This design was run with a modified .lib file in place of the original IHP SG13G2 PDK's. Gate delays, capacitances and power were changed (see the excerpt below), so these are not the results of the original IHP SG13G2. The PDK's .lef, .gds and wire RC files are unchanged.

--- src/rtl/instruction_fetch.sv ---
// instruction_fetch: IF stage of a 5-stage DLX pipeline.
// Owns the PC, reads a combinational instruction memory and drives the
// IF/ID register (instruc, current_PC = fetch PC + 1). Handles decode-stage
// jump/branch redirects, hazard stalls and a HALT opcode that freezes fetch
// until a resume pulse.
//
// Ports:
//   clock, reset_n        rising-edge clock, async active-low reset
//   imem_addr  (out)      instruction memory address (the PC)
//   imem_data  (in)       instruction word read combinationally at imem_addr
//   stall                 hold PC and IF/ID (redirects ignored)
//   branch_sel/_address   taken branch and its target
//   jump_sel/_address     jump and its target (wins over branch)
//   resume                single-cycle pulse that leaves HALT
//   instruc    (out)      IF/ID instruction register
//   current_PC (out)      IF/ID fetch PC + 1
//   halted     (out)      high while in HALT
//   fetch_count (out)     only with IF_FETCH_COUNT_EN: saturating count of
//                         sequential fetches (halt word included)
//
// Optional feature macro: IF_FETCH_COUNT_EN.
module instruction_fetch #(
    parameter int unsigned         PC_WIDTH    = 10,
    parameter logic [PC_WIDTH-1:0] RESET_PC    = '0,
    parameter logic [5:0]          HALT_OPCODE = 6'b111111
) (
    input  logic                clock,
    input  logic                reset_n,
    output logic [PC_WIDTH-1:0] imem_addr,
    input  logic [31:0]         imem_data,
    input  logic                stall,
    input  logic                branch_sel,
    input  logic [PC_WIDTH-1:0] branch_address,
    input  logic                jump_sel,
    input  logic [PC_WIDTH-1:0] jump_address,
    input  logic                resume,
    output logic [31:0]         instruc,
    output logic [PC_WIDTH-1:0] current_PC,
`ifdef IF_FETCH_COUNT_EN
    output logic                halted,
    output logic [31:0]         fetch_count
`else
    output logic                halted
`endif
);

    localparam int unsigned INSTR_WIDTH = 32;

    typedef enum logic {
        S_RUN  = 1'b0,
        S_HALT = 1'b1
    } state_t;

    state_t                 state;
    state_t                 state_next;
    logic [PC_WIDTH-1:0]    pc;
    logic [PC_WIDTH-1:0]    pc_next;
    logic [PC_WIDTH-1:0]    pc_plus1;
    logic [INSTR_WIDTH-1:0] instruc_next;
    logic [PC_WIDTH-1:0]    current_pc_next;
    logic                   halted_next;
    logic                   fetch_en;

    // PC drives the memory directly; wraps naturally at 2^PC_WIDTH.
    assign imem_addr = pc;
    assign pc_plus1  = pc + PC_WIDTH'(1);

    // State, PC and IF/ID registers.
    always_ff @(posedge clock or negedge reset_n) begin
        if (!reset_n) begin
            state      <= S_RUN;
            pc         <= RESET_PC;
            instruc    <= '0;
            current_PC <= '0;
            halted     <= 1'b0;
        end else begin
            state      <= state_next;
            pc         <= pc_next;
            instruc    <= instruc_next;
            current_PC <= current_pc_next;
            halted     <= halted_next;
        end
    end

    // Next-state and IF/ID selection; stall outranks jump, jump outranks branch.
    always_comb begin
        state_next      = state;
        pc_next         = pc;
        instruc_next    = instruc;
        current_pc_next = current_PC;
        fetch_en        = 1'b0;

        case (state)
            S_RUN: begin
                if (stall) begin
                    // decode-stage instruction not valid yet: hold everything
                end else if (jump_sel) begin
                    pc_next         = jump_address;
                    instruc_next    = '0;
                    current_pc_next = '0;
                end else if (branch_sel) begin
                    pc_next         = branch_address;
                    instruc_next    = '0;
                    current_pc_next = '0;
                end else begin
                    fetch_en        = 1'b1;
                    pc_next         = pc_plus1;
                    instruc_next    = imem_data;
                    current_pc_next = pc_plus1;
                    // Only a halt word that actually reaches IF/ID freezes fetch.
                    if (imem_data[31:26] == HALT_OPCODE) begin
                        state_next = S_HALT;
                    end
                end
            end
            S_HALT: begin
                instruc_next    = '0;
                current_pc_next = '0;
                if (resume) begin
                    state_next = S_RUN;
                end
            end
            default: begin
                state_next = S_RUN;
            end
        endcase

        halted_next = (state_next == S_HALT);
    end

`ifdef IF_FETCH_COUNT_EN
    // Saturating count of sequential fetches.
    always_ff @(posedge clock or negedge reset_n) begin
        if (!reset_n) begin
            fetch_count <= '0;
        end else if (fetch_en && (fetch_count != 32'hFFFF_FFFF)) begin
            fetch_count <= fetch_count + 32'(1);
        end
    end
`endif

endmodule
--- config.mk ---
export PLATFORM = ihp-sg13g2
export DESIGN_NAME = instruction_fetch
export DESIGN_NICKNAME = d
export VERILOG_FILES = /design/src/rtl/instruction_fetch.sv
export SDC_FILE = /design/constraint.sdc
export NUM_CORES = 1
export LEC_CHECK = 0
export BUFFER_PORTS_ARGS = -buffer_cell sg13g2_buf_2
export CAP_MARGIN = 20
export CORE_MARGIN = 24
export CORE_UTILIZATION = 44
export CTS_CLUSTER_DIAMETER = 30
export CTS_CLUSTER_SIZE = 7
export DETAILED_ROUTE_END_ITERATION = 10
export GPL_TIMING_DRIVEN = 0
export LIB_FILES = /design/modified/sg13g2_stdcell_typ_1p20V_25C.lib
export PLACE_DENSITY_LB_ADDON = 0.25
export SYNTH_ARGS = -nofsm -noshare
export SYNTH_HDL_FRONTEND = slang
export SYNTH_SLANG_ARGS = --single-unit
--- constraint.sdc ---
create_clock -name clock -period 0.88 [get_ports clock]
set_input_delay 0.044 -clock clock [delete_from_list [all_inputs] [get_ports clock]]
set_output_delay 0.044 -clock clock [all_outputs]
set_load 0.005 [all_outputs]
--- ihp-sg13g2_excerpts/config.mk ---
# Some lines of ihp-sg13g2/config.mk
# The design's config.mk overrides what is set with ?=.
export DONT_USE_CELLS += \
sg13g2_lgcp_1 \
sg13g2_sighold \
sg13g2_slgcp_1 \
sg13g2_dfrbp_2
export IO_PLACER_V ?= Metal2
export IO_PLACER_H ?= Metal3
export CORE_MARGIN ?= 17.5
export PLACE_DENSITY ?= 0.65
export MIN_ROUTING_LAYER    ?= Metal2
export MAX_ROUTING_LAYER    ?= Metal5
--- ihp-sg13g2_excerpts/tech.lef ---
# Some lines of ihp-sg13g2/lef/sg13g2_tech.lef
LAYER Metal1
  TYPE ROUTING ;
  DIRECTION HORIZONTAL ;
  PITCH 0.42 ;
  WIDTH 0.16 ;
END Metal1
LAYER Metal2
  TYPE ROUTING ;
  DIRECTION VERTICAL ;
  PITCH 0.48 ;
  WIDTH 0.20 ;
END Metal2
LAYER Metal3
  TYPE ROUTING ;
  DIRECTION HORIZONTAL ;
  PITCH 0.42 ;
  WIDTH 0.20 ;
END Metal3
LAYER Metal4
  TYPE ROUTING ;
  DIRECTION VERTICAL ;
  PITCH 0.48 ;
  WIDTH 0.20 ;
END Metal4
LAYER Metal5
  TYPE ROUTING ;
  DIRECTION HORIZONTAL ;
  PITCH 0.42 ;
  WIDTH 0.20 ;
END Metal5
# Some lines of ihp-sg13g2/lef/sg13g2_stdcell.lef
SITE CoreSite
  CLASS CORE ;
  SIZE 0.48 BY 3.78 ;
END CoreSite
--- ihp-sg13g2_excerpts/setRC.tcl ---
# Some lines of ihp-sg13g2/setRC.tcl
# Resistance in kohm and capacitance in pF, per um of wire. Final timing uses extracted values instead.
set_layer_rc -layer Metal2 -resistance 2.53519E-03 -capacitance 1.69121E-04
set_layer_rc -layer Metal3 -resistance 1.54329E-03 -capacitance 1.82832E-04
set_layer_rc -layer Metal4 -resistance 6.31424E-04 -capacitance 1.66454E-04
set_layer_rc -layer Metal5 -resistance 6.84051E-04 -capacitance 8.57431E-05
set_wire_rc -signal -resistance 2.07259E-03 -capacitance 1.73072E-04
set_wire_rc -clock -resistance 2.48603E-03 -capacitance 1.44812E-04
--- ihp-sg13g2_excerpts/modified/cells.lib ---
/* Modified .lib (not the original IHP SG13G2 values) */
/* Excerpt of the modified library that the flow read. It holds, for a selection of cell families,
   the type with the most total area after synthesis (run 1). It also covers part of the worst setup
   path after synthesis (run 1). Delay tables are given for some arcs of that path, cut to the rows
   and columns near its slews and loads. Further tables are examples, with their first few index
   points only. Everything else is left out. */
/* /design/modified/sg13g2_stdcell_typ_1p20V_25C.lib (modified) */
library (sg13g2_stdcell_typ_1p20V_25C) {
  delay_model : table_lookup;
  capacitive_load_unit (1,pf);
  leakage_power_unit : "1pW";
  time_unit : "1ns";
  voltage_unit : "1V";
  nom_voltage : 1.2;
  power_lut_template (POWER_7x7ds1) {
    variable_1 : input_transition_time;
    variable_2 : total_output_net_capacitance;
  }
  lu_table_template (TIMING_DELAY_7x7ds1) {
    variable_1 : input_net_transition;
    variable_2 : total_output_net_capacitance;
  }
  power_lut_template (passive_POWER_7x1ds1) {
    variable_1 : input_transition_time;
  }
  cell (sg13g2_a22oi_1) {
    area : 10.8486;
    cell_leakage_power : 76.3758;
    pin (Y) {
      direction : "output";
      function : "!((A1*A2)+(B1*B2))";
      max_capacitance : 0.3;
      timing () {
        related_pin : "A1";
        timing_sense : negative_unate;
        timing_type : combinational;
        cell_rise (TIMING_DELAY_7x7ds1) {
          index_1 ("0.0186, 0.0966");
          index_2 ("0.001, 0.0234");
          values ( \
            "0.0540753, 0.18555", \
            "0.082028, 0.218856" \
          );
        }
      }
      internal_power () {
        related_pin : "B2";
        rise_power (POWER_7x7ds1) {
          index_1 ("0.0186, 0.0966");
          index_2 ("0.001, 0.0234, 0.039");
          values ( \
            "0.00290148, 0.00317546, 0.00316223", \
            "0.00260456, 0.00292192, 0.00298967" \
          );
        }
      }
    }
    pin (A1) {
      direction : "input";
      capacitance : 0.00294843;
    }
    pin (A2) {
      direction : "input";
      capacitance : 0.00294091;
    }
    pin (B1) {
      direction : "input";
      capacitance : 0.00288598;
    }
    pin (B2) {
      direction : "input";
      capacitance : 0.00286462;
    }
  }
  cell (sg13g2_and3_1) {
    area : 12.7008;
    pin (X) {
      direction : "output";
      function : "(A*B*C)";
      max_capacitance : 0.3;
      timing () {
        related_pin : "A";
        timing_sense : positive_unate;
        timing_type : combinational;
        cell_rise (TIMING_DELAY_7x7ds1) {
          index_1 ("0.0966, 0.174");
          index_2 ("0.001, 0.0234");
          values ( \
            "0.093709, 0.15232", \
            "0.111534, 0.171327" \
          );
        }
      }
    }
    pin (A) {
      direction : "input";
      capacitance : 0.00187643;
    }
    pin (B) {
      direction : "input";
      capacitance : 0.00186066;
    }
    pin (C) {
      direction : "input";
      capacitance : 0.00186664;
    }
  }
  cell (sg13g2_and4_1) {
    area : 14.5152;
    cell_leakage_power : 85.069;
    pin (X) {
      direction : "output";
      function : "(A*B*C*D)";
      max_capacitance : 0.3;
    }
    pin (A) {
      direction : "input";
      capacitance : 0.00175363;
    }
    pin (B) {
      direction : "input";
      capacitance : 0.00184688;
    }
    pin (C) {
      direction : "input";
      capacitance : 0.00184348;
    }
    pin (D) {
      direction : "input";
      capacitance : 0.00184937;
    }
  }
  cell (sg13g2_buf_1) {
    area : 7.2576;
    cell_leakage_power : 56.2617;
    pin (X) {
      direction : "output";
      function : "A";
      max_capacitance : 0.3;
    }
    pin (A) {
      direction : "input";
      capacitance : 0.00215022;
    }
  }
  cell (sg13g2_buf_8) {
    area : 23.5872;
    pin (X) {
      direction : "output";
      function : "A";
      max_capacitance : 2.4;
      timing () {
        related_pin : "A";
        timing_sense : positive_unate;
        timing_type : combinational;
        cell_rise (TIMING_DELAY_7x7ds1) {
          index_1 ("0.0186, 0.0966");
          index_2 ("0.001, 0.1872, 0.312");
          values ( \
            "0.0463724, 0.10683, 0.14324", \
            "0.0777532, 0.139187, 0.175473" \
          );
        }
      }
    }
    pin (A) {
      direction : "input";
      capacitance : 0.00813749;
    }
  }
  cell (sg13g2_dfrbpq_1) {
    area : 48.9888;
    cell_leakage_power : 459.464;
    pin (Q) {
      direction : "output";
      function : "IQ";
      max_capacitance : 0.3;
      timing () {
        related_pin : "CLK";
        timing_sense : non_unate;
        timing_type : rising_edge;
        cell_rise (TIMING_DELAY_7x7ds1) {
          index_1 ("0.0186, 0.0966, 0.174");
          index_2 ("0.001, 0.0234, 0.039, 0.0648");
          values ( \
            "0.129739, 0.183891, 0.219844, 0.279496", \
            "0.160923, 0.215553, 0.251601, 0.310956", \
            "0.182228, 0.236757, 0.272797, 0.332143" \
          );
        }
      }
    }
    pin (CLK) {
      direction : "input";
      capacitance : 0.00243732;
      internal_power () {
        rise_power (passive_POWER_7x1ds1) {
          index_1 ("0.0186, 0.0966");
          values ( \
            "0.00905838, 0.00874161" \
          );
        }
      }
    }
    pin (D) {
      direction : "input";
      capacitance : 0.00124927;
    }
    pin (RESET_B) {
      direction : "input";
      capacitance : 0.00447626;
    }
    ff (IQ,IQN) {
      clear : "RESET_B'";
      clocked_on : "CLK";
      next_state : "D";
    }
  }
  cell (sg13g2_inv_1) {
    area : 5.4432;
    cell_leakage_power : 30.2415;
    pin (Y) {
      direction : "output";
      function : "!(A)";
      max_capacitance : 0.3;
      timing () {
        related_pin : "A";
        timing_sense : negative_unate;
        timing_type : combinational;
        cell_rise (TIMING_DELAY_7x7ds1) {
          index_1 ("0.0186, 0.0966, 0.174");
          index_2 ("0.001, 0.0234");
          values ( \
            "0.0215929, 0.0891417", \
            "0.0418251, 0.133748", \
            "0.0519323, 0.169082" \
          );
        }
      }
      internal_power () {
        related_pin : "A";
        rise_power (POWER_7x7ds1) {
          index_1 ("0.0186, 0.0966, 0.174");
          index_2 ("0.001, 0.0234, 0.039");
          values ( \
            "0.00233829, 0.0030069, 0.0029977", \
            "0.0023376, 0.00263471, 0.00275277", \
            "0.00262016, 0.00254893, 0.00262025" \
          );
        }
      }
    }
    pin (A) {
      direction : "input";
      capacitance : 0.00229396;
    }
  }
  cell (sg13g2_nand2_1) {
    area : 7.2576;
    cell_leakage_power : 51.1847;
    pin (Y) {
      direction : "output";
      function : "!(A*B)";
      max_capacitance : 0.3;
    }
    pin (A) {
      direction : "input";
      capacitance : 0.00297251;
    }
    pin (B) {
      direction : "input";
      capacitance : 0.00306746;
    }
  }
  cell (sg13g2_nand4_1) {
    area : 10.8864;
    pin (Y) {
      direction : "output";
      function : "!(A*B*C*D)";
      max_capacitance : 0.3;
      timing () {
        related_pin : "A";
        timing_sense : negative_unate;
        timing_type : combinational;
        cell_rise (TIMING_DELAY_7x7ds1) {
          index_1 ("0.0186, 0.0966");
          index_2 ("0.001, 0.0234, 0.039");
          values ( \
            "0.0209859, 0.0698793, 0.103172", \
            "0.0404445, 0.103178, 0.137476" \
          );
        }
      }
    }
    pin (A) {
      direction : "input";
      capacitance : 0.00295716;
    }
    pin (B) {
      direction : "input";
      capacitance : 0.00310065;
    }
    pin (C) {
      direction : "input";
      capacitance : 0.00311994;
    }
    pin (D) {
      direction : "input";
      capacitance : 0.00308932;
    }
  }
  cell (sg13g2_nor2_1) {
    area : 7.2576;
    cell_leakage_power : 62.1926;
    pin (Y) {
      direction : "output";
      function : "!(A+B)";
      max_capacitance : 0.3;
      timing () {
        related_pin : "A";
        timing_sense : negative_unate;
        timing_type : combinational;
        cell_rise (TIMING_DELAY_7x7ds1) {
          index_1 ("0.0186, 0.0966");
          index_2 ("0.001, 0.0234");
          values ( \
            "0.0440453, 0.181563", \
            "0.0688911, 0.214242" \
          );
        }
      }
    }
    pin (A) {
      direction : "input";
      capacitance : 0.00282783;
    }
    pin (B) {
      direction : "input";
      capacitance : 0.00271473;
    }
  }
  cell (sg13g2_o21ai_1) {
    area : 9.072;
    cell_leakage_power : 100.046;
    pin (Y) {
      direction : "output";
      function : "!((A1+A2)*B1)";
      max_capacitance : 0.3;
      timing () {
        related_pin : "A1";
        timing_sense : negative_unate;
        timing_type : combinational;
        cell_rise (TIMING_DELAY_7x7ds1) {
          index_1 ("0.0186, 0.0966, 0.174");
          index_2 ("0.001, 0.0234, 0.039");
          values ( \
            "0.0748625, 0.250462, 0.370702", \
            "0.10679, 0.286756, 0.407313", \
            "0.12755, 0.317817, 0.438815" \
          );
        }
      }
    }
    pin (A1) {
      direction : "input";
      capacitance : 0.00242752;
    }
    pin (A2) {
      direction : "input";
      capacitance : 0.00240523;
    }
    pin (B1) {
      direction : "input";
      capacitance : 0.00231093;
    }
  }
  cell (sg13g2_or4_1) {
    area : 14.5152;
    cell_leakage_power : 76.9476;
    pin (X) {
      direction : "output";
      function : "(A+B+C+D)";
      max_capacitance : 0.3;
      timing () {
        related_pin : "C";
        timing_sense : positive_unate;
        timing_type : combinational;
        cell_fall (TIMING_DELAY_7x7ds1) {
          index_1 ("0.0966, 0.174");
          index_2 ("0.001, 0.0234");
          values ( \
            "0.268611, 0.3908", \
            "0.298523, 0.421908" \
          );
        }
      }
    }
    pin (A) {
      direction : "input";
      capacitance : 0.00230319;
    }
    pin (B) {
      direction : "input";
      capacitance : 0.00222246;
    }
    pin (C) {
      direction : "input";
      capacitance : 0.00219331;
    }
    pin (D) {
      direction : "input";
      capacitance : 0.00212024;
    }
  }
  cell (sg13g2_xor2_1) {
    area : 14.5152;
    cell_leakage_power : 103.498;
    pin (X) {
      direction : "output";
      function : "(A^B)";
      max_capacitance : 0.3;
      timing () {
        related_pin : "A";
        timing_sense : non_unate;
        timing_type : combinational;
        cell_rise (TIMING_DELAY_7x7ds1) {
          index_1 ("0.0186, 0.0966");
          index_2 ("0.001, 0.0234");
          values ( \
            "0.062837, 0.204014", \
            "0.0934534, 0.239431" \
          );
        }
      }
    }
    pin (A) {
      direction : "input";
      capacitance : 0.00591763;
    }
    pin (B) {
      direction : "input";
      capacitance : 0.00528968;
    }
  }
}
# results with the modified .lib
---- Yosys cells after proc, flatten, opt, wreduce, memory -nomap -nowiden ----
Index checks and enable logic that the tools add are counted.
cells by class
  div/mod/pow operators ................... 0
  shifts and indexed selects .............. 0
  add/subtract/negate cells ............... 1
  equality and inequality tests ........... 2
  multiplexer cells ....................... 16
  multipliers ............................. 0
  reduce and logical (&&, ||, !) cells .... 1
  order comparisons ....................... 0
  bitwise logic cells ..................... 2
operators with widths
  kind                     number
  $mux W32                 3
  $pmux W32 S2             1
  $mux W10                 5
  $pmux W10 S2             1
  $add A10 B1 Y10 const B  1
  $eq A6 B6 Y1 const B     1
  $mux W1                  5
  $ne A2 B2 Y1 const B     1
  $not A1 Y1               2
  $pmux W1 S2              1
  $reduce_and A2 Y1        1
storage, ports and cells
  memory bits (writable) .................. 0
  bits in latches ......................... 0
  memories kept ........................... 0
  register bits ........................... 53
  ROM bits ................................ 0

---- Longest topological paths before layout ----
Gate-level depths: netlist (run 1).
  word-level depth ........................ 6
  mapped depth ............................ 6

---- Worst setup path after synthesis (run 1) ----
Ideal clock, no wire load.
  path kind ............................... register to register
  start ................................... register pc[0] (netlist: imem_addr[0])
  end ..................................... register pc[9] (netlist: imem_addr[9])
  data arrival time ....................... 0.800 ns
  path slack .............................. -0.018 ns
  cell stages (with the launch flop) ...... 6
  data required time ...................... 0.783 ns
  path through ............................ dfrbpq_1 > and3_1 > buf_8 > nand4_1 > or4_1 > nand4_1
between the ends
  longest elaborated chain between the ends .. 3
ends and longest elaborated chain
  what                    line  source
  start, declared         56    logic [PC_WIDTH-1:0] pc;
  start signal, assigned  78    pc <= pc_next;
  $add A10 B1 Y10         66    assign pc_plus1 = pc + PC_WIDTH'(1);
  $mux W10                101   end else if (branch_sel) begin
  $mux W10                97    end else if (jump_sel) begin
Every way passes these cells.
A chain may end at the register's enable or synchronous reset.

---- Worst setup path in the final report (run 1) ----
  start ................................... register pc[3] (netlist: imem_addr[3])
  end ..................................... register pc[9] (netlist: imem_addr[9])
The elaborated chain is that of the path after synthesis.

---- Cells and area after synthesis (run 1), for the excerpt's cell types ----
instances and area
  cell type                      number  area (um^2)
  dfrbpq_1                       53      2596.4
  a22oi_1                        44      477.3
  inv_1                          48      261.3
  o21ai_1                        13      117.9
  nand2_1                        14      101.6
  nand4_1                        9       98.0
  buf_1                          10      72.6
  xor2_1                         5       72.6
  nor2_1                         6       43.5
  and4_1                         2       29.0
  or4_1                          2       29.0
  buf_8                          1       23.6
  and3_1                         1       12.7
  types not in the excerpt (15)  50      500.8
  all cells                      258     4436.4

---- Worst setup path after synthesis (run 1), arc by arc ----
Ideal clock, no wire load.
start of the path
  path kind ............................... register to register
  launch clock arrival .................... 0.0000 ns
arcs
  cell type  arc       edge in and out  slew at the input (ns)  output load (pF)  cell delay (ns)
  dfrbpq_1   CLK -> Q  rise -> rise     0.0000                  0.0274            0.1856
  and3_1     A -> X    rise -> rise     0.0989                  0.0083            0.1133
  buf_8      A -> X    rise -> rise     0.0412                  0.0226            0.0625
  nand4_1    C -> Y    rise -> fall     0.0214                  0.0104            0.1190
  or4_1      C -> X    fall -> fall     0.1201                  0.0029            0.2882
  nand4_1    A -> Y    fall -> rise     0.0594                  0.0012            0.0318
at the end point
  data arrival time ....................... 0.8003 ns
  data required time ...................... 0.7827 ns
  path slack .............................. -0.0176 ns

# results with the modified .lib
==> summary.txt, run 1 <==
Route
  – Post-Route WL: ~12000 um
  – Metal2 Routed Length: about 6600 um
  – DR WL/cell: around 28 um
  – WL Metal4: slightly above 200 um
  – First-pass DRT Iterations: 4
  – Drc violations: 0
  – Metal3 Wirelength: roughly 5300 um
  – Post-route ant nets: 0
  – Drt via density: about 5.7
  – Uppermost layer routed: Metal4
  – Via count of the routed design: approximately 2400
  – First DRT Iteration DRCs: 150

Floorplanning
  – Row count: 25
  – DIE AREA: ~22000 sq um
  – Initial core utilization: between 40% and 50%
  – IO Count: 111
  – Die width: 148 um
  – Well Taps: 0
  – Core Area: around 9500 sq um
  – Die height: 148 um

Finish
  – Core Util, Final: between 60% and 70%
  – # diodes: 0
  – Ratio of cells with drive above 1 in the final layout: 35.6%
  – Final design instance area without fill: about 6100 sq um
  – Fin nets: roughly 480
  – Layout area overhead: 37.0%

Synth
  – Most frequent cells after synthesis: dfrbpq_1 (53), inv_1 (48), a22oi_1 (44)
  – Cell with the most instances after synthesis: dfrbpq_1
  – Gate Count Post-Synth: ~260
  – Synth unique cells: 28
  – #FFs+latches synth: 53
  – Post-synth top area cell: dfrbpq_1
  – Syn nets: 316
  – Sequential fraction of the synthesis area: between 50 and 60%
  – Synth Warn #: 1
  – Synth top area share: 58.5%
  – Most used DFF post-synth: dfrbpq_1
  – Syn avg cell area: between 15 and 20 sq um
  – Top cells by area, synth: dfrbpq_1 (59%), a22oi_1 (11%), inv_1 (5.9%)
  – Mapped Area: ~4400 sq um

Clock tree
  – Worst-path clk slew: 0.04 ns
  – CTS tree: built
  – CTS max path bufs: 2
  – CTS sink cnt: 53
  – Root Driver: buf_4
  – Worst-Skew Late Latency: between 0.15 and 0.2 ns
  – Num CTS Buffers: 9
  – CTS H-Tree Depth: 3

Placement
  – DP Area: 5600 sq um
  – Detailed placer's ending HPWL: about 9600 um
  – Gpl congestion: 0.536
  – Input/output buffers: 110
  – Pre-CTS setup slack: -0.384 ns

Critical path
  – CP delay by family, top: simple AND/OR/NAND/NOR gates
  – WS Path Type: reg -> reg
  – Worst setup SP type: flop
  – Cell mode on critical path: nand4_1
  – Endpoint type of the worst setup path: flop
  – Crit-path max cell delay: approximately 0.23 ns
  – CP required: around 0.98 ns
  – Max FO, Critical Path: 8
  – Buffers plus inverters on the worst setup path: 1
  – Crit path cell chain: and4_1, nand4_1, buf_4, or4_1, nand4_1
  – Worst EP arrival: between 0.9 and 1 ns
  – Crit-path slowest cell: or4_1

Power
  – PwrDens: 814 nW/um^2
  – Max VDD drop: approximately 18 mV
  – Power, Total: 0.00495 W
  – Leak: roughly 190 nW

STA
  – Tcrit/Tclk final: 98.0%
  – Fin crit period: about 0.86 ns
  – Final setup violating endpoints: 0
  – Fin. Hold Viols: 0
  – Max_slew headroom: between 80% and 90%
  – RSZ-0062 raised after global routing: yes
  – Worst-Margin Slew: about 0.27 ns
  – Final setup margin: 0.0176 ns
  – Clock skew: 0.00809 ns
  – Fin. max-slew vios: 0
  – Final Hold Slack: ~0.019 ns
  – Max-fanout violation count: 0
  – Fmax: roughly 1.2 GHz

Min path
  – Tightest Hold Check Type: in -> reg

GRT
  – Largest net degree at the start of global routing: 9
  – Initial antenna violation count: 0
  – Total congestion overflow: 0
  – GRT Util Overall: under 10%
  – Vias in the first global route: 2576
  – First-pass GRT wire length: between 15000 and 20000 um

Flow run
  – Number of max-cap violations: 0

Status
  – Status: complete, no violations
==> repair_timing <==
item,4_1_cts,5_1_grt
hold endpoints to repair,2,0
gates resized for setup,26,9
hold buffers,2,0
endpoints found under the setup margin,45,39
setup buffers,8,15
pin swaps,3,7
==> worst register-to-register path, delay by kind of cell, from the launching register on <==
family                 cells  stage delay [ns]
buffers and inverters      1             0.08
flip-flops                 1             0.20
AND/OR/NAND/NOR            4             0.49
==> cell usage in the layout (no fill, tap or decap), types with 2 or more instances in the layout <==
master,n
buf_2,120
inv_1,48
dfrbpq_1,46
a22oi_1,44
buf_1,42
o21ai_1,13
nand2_1,13
buf_4,11
nand4_1,9
nand2b_1,8
a21oi_1,8
buf_8,7
nand3_1,7
dfrbpq_2,7
nor2_1,6
xor2_1,5
xnor2_1,4
nor2b_1,3
and4_1,2
nor3_1,2
or2_1,2
or4_1,2
a221oi_1,2
dlygate4sd3_1,2
==> report_power, final <==
group / internal [W] / total (W) / switching, W
registers: 0.00286 / 0.00295 / 0.0000909
clock network: 0.000642 / 0.00114 / 0.000501
logic: 0.000517 / 0.000850 / 0.000333
total: 0.00402 / 0.00495 / 0.000925
==> final timing paths <==
kind	startpoint	end	slack (ns)	depth (start not counted)
max	imem_addr[3]$_DFFE_PN0P_	imem_addr[9]$_DFFE_PN0P_	0.02	5
min	imem_data[27]	state$_DFF_PN0_	0.02	3
max reg2reg	imem_addr[3]$_DFFE_PN0P_	imem_addr[9]$_DFFE_PN0P_	0.02	5
min reg2reg	current_PC[7]$_DFFE_PN0P_	current_PC[7]$_DFFE_PN0P_	0.24	2
max in group asynchronous	reset_n	current_PC[9]$_DFFE_PN0P_	0.24	4
min in group asynchronous	reset_n	imem_addr[6]$_DFFE_PN0P_	0.19	2
==> kinds of logic after synthesis <==
logic type,synth area share [%]
compound gates,16.2
xor+xnor,2.94
buf+inv,9.08
flops,58.5
simple gates,13.3
==> metal layers <==
metal	GRT usage [%]	vias to the layer above
Metal5	0	-
Metal1	-	1256
Metal3	11.7	43
Metal4	0	0
Metal2	19.3	1138
==> area by class of cell <==
type	instances	area, sq um
Buffer	14	125
Clock buffer	12	158
Multi-Input combinational cell	141	1460
Fill cell	505	3400
Inverter	48	261
Sequential cell	53	2610
Timing Repair Buffer	156	1470
==> registers in the layout, indices dropped and copies added (netlist names) <==
| register | cells |
|---|---|
| current_PC | 10 |
| imem_addr | 10 |
| instruc | 32 |
| state | 1 |
==> per-stage QoR <==
| step | setup TNS (ns) | cells |
|---|---|---|
| floorplan | 0 | 258 |
| global placement | -1.85 | 368 |
| detailed placement | -11.07 | 390 |
| CTS | 0 | 410 |
| global route | -0.0735 | 424 |
| finish | 0 | 424 |
Note: power is estimated with default switching activity, not from simulation.
==> run 2: changes to the inputs <==
--- a/config.mk
+++ b/config.mk
@@ -12,7 +12,6 @@
 export CTS_CLUSTER_DIAMETER = 30
 export CTS_CLUSTER_SIZE = 7
 export DETAILED_ROUTE_END_ITERATION = 10
-export GPL_TIMING_DRIVEN = 0
 export LIB_FILES = /design/modified/sg13g2_stdcell_typ_1p20V_25C.lib
 export PLACE_DENSITY_LB_ADDON = 0.25
 export SYNTH_ARGS = -nofsm -noshare
# results with the modified .lib
==> summary.txt, run 2 (synthesis gave the netlist of run 1 again) <==
Clock tree
  – Worst-path clk slew: 0.04 ns
  – Root Driver: buf_4
  – CTS H-Tree Depth: 3
  – CTS tree: built
  – CTS sink cnt: 53
  – Worst-Skew Late Latency: between 0.15 and 0.2 ns
  – CTS max path bufs: 2
  – Num CTS Buffers: 9

Floorplanning
  – Die width: between 100 and 150 um
  – Initial core utilization: between 40% and 50%
  – IO Count: 111
  – Die height: 148 um
  – DIE AREA: about 22000 sq um
  – Core Area: between 9000 and 10000 sq um
  – Row count: 25
  – Well Taps: 0

Route
  – Metal2 Routed Length: ~6400 um
  – Drt via density: 5.58
  – First DRT Iteration DRCs: 129
  – Drc violations: 0
  – Metal3 Wirelength: between 4000 and 5000 um
  – DR WL/cell: around 27 um
  – Via count of the routed design: between 2000 and 2500
  – Post-Route WL: 11300 um
  – WL Metal4: 175 um
  – Post-route ant nets: 0
  – First-pass DRT Iterations: 4

STA
  – Fmax: 1.20 GHz
  – Final setup violating endpoints: 0
  – Fin. max-slew vios: 0
  – Tcrit/Tclk final: a little over nine tenths
  – Fin crit period: 0.831 ns
  – Max-fanout violation count: 0
  – Fin. Hold Viols: 0
  – RSZ-0062 raised after global routing: yes
  – Worst-Margin Slew: 0.186 ns
  – Max_slew headroom: between 90% and 100%
  – Clock skew: between 0.004 and 0.005 ns

Placement
  – Inst Count DP: ~400
  – Detailed placer's ending HPWL: about 9300 um
  – Input/output buffers: 110
  – Gpl congestion: approximately 0.54

Critical path
  – Max FO, Critical Path: 6
  – WS Path Type: reg -> reg
  – Endpoint type of the worst setup path: flop
  – Worst setup SP type: flop
  – CP required: 0.95 ns
  – Worst EP arrival: 0.90 ns
  – Reg2Reg Depth: 5

Min path
  – Tightest Hold Check Type: in -> reg
  – Hold path depth: 3

Finish
  – Top reg by flops: instruc
  – Max FFs per register: 32
  – Ratio of cells with drive above 1 in the final layout: ~33%
  – # diodes: 0
  – Fin nets: about 470
  – Post-Layout Cell Count: between 400 and 500
  – Most frequent cells in the layout: buf_2 (123), dfrbpq_1 (52), inv_1 (48)
  – Commonest non-fill, non-tap cell in the layout: buf_2
  – Core Util, Final: between 60 and 70%
  – Layout area overhead: 32.3%

Power
  – Power, Total: around 0.0048 W
  – Max VDD drop: 9.58 mV
  – PwrDens: 821 nW/um^2
  – Leak: roughly 190 nW

GRT
  – Vias in the first global route: about 2500
  – First-pass GRT wire length: between 15000 and 20000 um
  – Largest net degree at the start of global routing: 9
  – Total congestion overflow: 0
  – GRT Util Overall: between 6 and 7%
  – Initial antenna violation count: 0

Flow run
  – Number of max-cap violations: 0

Status
  – Status: complete, no violations
==> run 2: stage by stage <==
| step | setup TNS, ns | hold WS, ns | cell area [sq um] | worst slack, ns |
|---|---|---|---|---|
| finish | 0 | 0.0204 | 5870 | 0.0493 |
| global route | -0.0195 | 0.00386 | 5870 | -0.0119 |
| CTS | 0 | 0.0136 | 5820 | 0.0111 |
| detailed placement | 0 | 0.179 | 5640 | 0.00263 |
| global placement | 0 | 0.179 | 5640 | 0.0409 |
| floorplan | 0 | 0.115 | 4440 | 0.0178 |
==> run 2: report_power, final <==
| group | total [W] | internal, W | switching [W] |
|---|---|---|---|
| sequential | 0.00293 | 0.00286 | 0.0000732 |
| clock | 0.00110 | 0.000641 | 0.000458 |
| combinational | 0.000788 | 0.000457 | 0.000331 |
==> run 2: critical path: stages (launching register included) <==
cell	delay (ns)
dfrbpq_1	0.15
and3_2	0.14
buf_1	0.08
nand4_1	0.10
xor2_1	0.13
o21ai_1	0.11
==> run 2: final timing paths <==
kind | slack, ns | to | startpoint
worst max-delay path | 0.05 | current_PC[6]$_DFFE_PN0P_ | imem_addr[2]$_DFFE_PN0P_
worst min-delay path | 0.02 | imem_addr[2]$_DFFE_PN0P_ | jump_address[2]
worst max register to register | 0.05 | current_PC[6]$_DFFE_PN0P_ | imem_addr[2]$_DFFE_PN0P_
worst min register to register | 0.24 | current_PC[8]$_DFFE_PN0P_ | current_PC[8]$_DFFE_PN0P_
max in group asynchronous | 0.53 | instruc[7]$_DFFE_PN0P_ | reset_n
min in group asynchronous | 0.04 | instruc[21]$_DFFE_PN0P_ | reset_n
==> run 2: final cells by class <==
class | instances | area (sq um)
Clock buffer | 12 | 158
Sequential cell | 53 | 2600
Inverter | 48 | 261
Timing Repair Buffer | 161 | 1400
Multi-Input combinational cell | 141 | 1450
Fill cell | 526 | 3610
==> run 2: what timing repair did <==
item / 4_1_cts / 5_1_grt
pin swaps: 1 / 6
setup buffers: 1 / 4
hold buffers: 1 / 0
endpoints found under the setup margin: 1 / 9
gates resized for setup: 0 / 8
gates cloned: 0 / 0
hold endpoints to repair: 1 / 0
==> run 2: routing by layer <==
layer / GRT usage (%) / part of all wire, %
Metal2: 18.6 / 56
Metal3: 10.2 / 42
Metal4: 0 / 1.6
Metal5: 0 / 0
==> run 3: changes to the inputs <==
--- a/config.mk
+++ b/config.mk
@@ -13,7 +13,7 @@
 export CTS_CLUSTER_SIZE = 7
 export DETAILED_ROUTE_END_ITERATION = 10
 export LIB_FILES = /design/modified/sg13g2_stdcell_typ_1p20V_25C.lib
-export PLACE_DENSITY_LB_ADDON = 0.25
+export PLACE_DENSITY_LB_ADDON = 0.15
 export SYNTH_ARGS = -nofsm -noshare
 export SYNTH_HDL_FRONTEND = slang
 export SYNTH_SLANG_ARGS = --single-unit
# results with the modified .lib
==> summary.txt, run 3 (synthesis gave the netlist of run 1 again) <==
Finish
  – Post-Layout Cell Count: 411
  – Most frequent cells in the layout: buf_2 (127), dfrbpq_1 (53), inv_1 (48)
  – Layout area overhead: 32.1%
  – Top reg by flops: instruc
  – Core Util, Final: 61.9%
  – Max FFs per register: 32
  – # diodes: 0
  – Ratio of cells with drive above 1 in the final layout: between 30% and 40%
  – Commonest non-fill, non-tap cell in the layout: buf_2
  – Fin nets: 468

Route
  – First-pass DRT Iterations: 4
  – Post-Route WL: approximately 11000 um
  – First DRT Iteration DRCs: around 120
  – DR WL/cell: between 20 and 30 um
  – Via count of the routed design: 2273
  – Drc violations: 0
  – Drt via density: 5.53
  – Post-route ant nets: 0

Flow run
  – Number of max-cap violations: 0

STA
  – Fin. Hold Viols: 0
  – Fin. max-slew vios: 0
  – Worst-Margin Slew: approximately 0.17 ns
  – Fin crit period: a little over 0.8 ns
  – Fmax: around 1.2 GHz
  – Max-fanout violation count: 0
  – RSZ-0062 raised after global routing: yes
  – Clock skew: 0.00347 ns
  – Final setup violating endpoints: 0
  – Tcrit/Tclk final: 94.3%
  – Max_slew headroom: ~93%
  – Final Hold Slack: roughly 0.027 ns

Placement
  – Input/output buffers: between 100 and 150
  – Inst Count DP: around 400
  – Gpl congestion: ~0.58
  – Detailed placer's ending HPWL: 8810 um

Floorplanning
  – Die width: around 150 um
  – Core Area: between 9000 and 10000 sq um
  – Initial core utilization: ~47%
  – Well Taps: 0
  – DIE AREA: 22000 sq um
  – Die height: roughly 150 um
  – Row count: 25
  – IO Count: 111

Min path
  – Tightest Hold Check Type: in -> async

Clock tree
  – Root Driver: buf_4
  – Worst-path clk slew: 0.04 ns
  – Num CTS Buffers: 9
  – CTS max path bufs: 2
  – Post-CTS Setup Inserts: 0
  – CTS sink cnt: 53
  – Worst-Skew Late Latency: about 0.18 ns
  – CTS tree: built
  – CTS H-Tree Depth: 3

GRT
  – Total congestion overflow: 0
  – Vias in the first global route: about 2400
  – Initial antenna violation count: 0
  – Largest net degree at the start of global routing: 9
  – GRT Util Overall: ~6.5%
  – First-pass GRT wire length: approximately 16000 um

Status
  – Status: complete, no violations

Critical path
  – Crit path launch: state$_DFF_PN0_
  – Endpoint type of the worst setup path: flop
  – Crit-path slowest cell: or2_2
  – RR Startpoint: state$_DFF_PN0_
  – CP required: between 0.9 and 1 ns
  – Buffers plus inverters on the worst setup path: 1
  – CP delay by family, top: simple AND/OR/NAND/NOR gates
  – WS Path Type: reg -> reg
  – Worst setup SP type: flop
  – Worst EP arrival: roughly 0.9 ns
  – Crit path cell chain: or2_2, buf_2, a21o_1, a221oi_1
  – Max FO, Critical Path: 6
  – Crit-path max cell delay: 0.23 ns

Power
  – PwrDens: about 820 nW/um^2
  – Leak: 194 nW
  – Max VDD drop: around 11 mV
==> run 3: changes by cell type in the layout (fill, tap and decap cells not counted), sizes merged <==
cell,change
dlygate4sd3,+1
buf,-5
==> run 3: what timing repair did <==
item,4_1_cts,5_1_grt
gates resized for setup,0,7
setup endpoints to repair,0,30
hold endpoints to repair,0,2
hold buffers,0,2
==> run 3: area by class of cell <==
class                   count  area [sq um]
clock buffers              12           158
flip-flops and latches     53          2600
multi-input cells         141          1440
inverters                  48           261
fillers                   526          3620
repair buffers            157          1410
==> run 3: where the power goes <==
group	switching [W]	internal (W)
clock	0.000462	0.000641
combinational	0.000325	0.000463
sequential	0.0000697	0.00286
total	0.000857	0.00396
==> run 3: worst paths after layout <==
| check | to | cells past startpoint | slack [ns] |
|---|---|---|---|
| worst max-delay path | imem_addr[5]$_DFFE_PN0P_ | 4 | 0.05 |
| worst min-delay path | instruc[4]$_DFFE_PN0P_ | 1 | 0.03 |
| worst max register to register | imem_addr[5]$_DFFE_PN0P_ | 4 | 0.05 |
| worst min register to register | current_PC[6]$_DFFE_PN0P_ | 2 | 0.24 |
| max in group asynchronous | instruc[10]$_DFFE_PN0P_ | 3 | 0.51 |
| min in group clock | instruc[18]$_DFFE_PN0P_ | 3 | 0.03 |
==> run 3: worst reg2reg max path, stage by stage, from the launching register on <==
cell and delay (ns):
dfrbpq_1 0.17, or2_2 0.23, buf_2 0.10, a21o_1 0.10
a221oi_1 0.11
==> run 3: stage by stage <==
stage | worst slack, ns | cell area (sq um) | TNS, ns | power (W)
detailed placement | 0.0297 | 5660 | 0 | 0.00374
floorplan | 0.0178 | 4440 | 0 | 0.00327
CTS | 0.0216 | 5820 | 0 | 0.00484
finish | 0.0505 | 5860 | 0 | 0.00482
global placement | 0.0571 | 5660 | 0 | 0.00373
global route | -0.00844 | 5860 | -0.00989 | 0.00503
==> run 3: per-layer routing <==
metal	vias to the layer above	wire [um]	share of wire, %	GRT usage (%)
Metal1	1232	-	-	-
Metal5	-	24	0.22	0
Metal2	1016	5540	52	15.7
Metal3	23	5030	47	11.0
Metal4	2	84	0.79	0
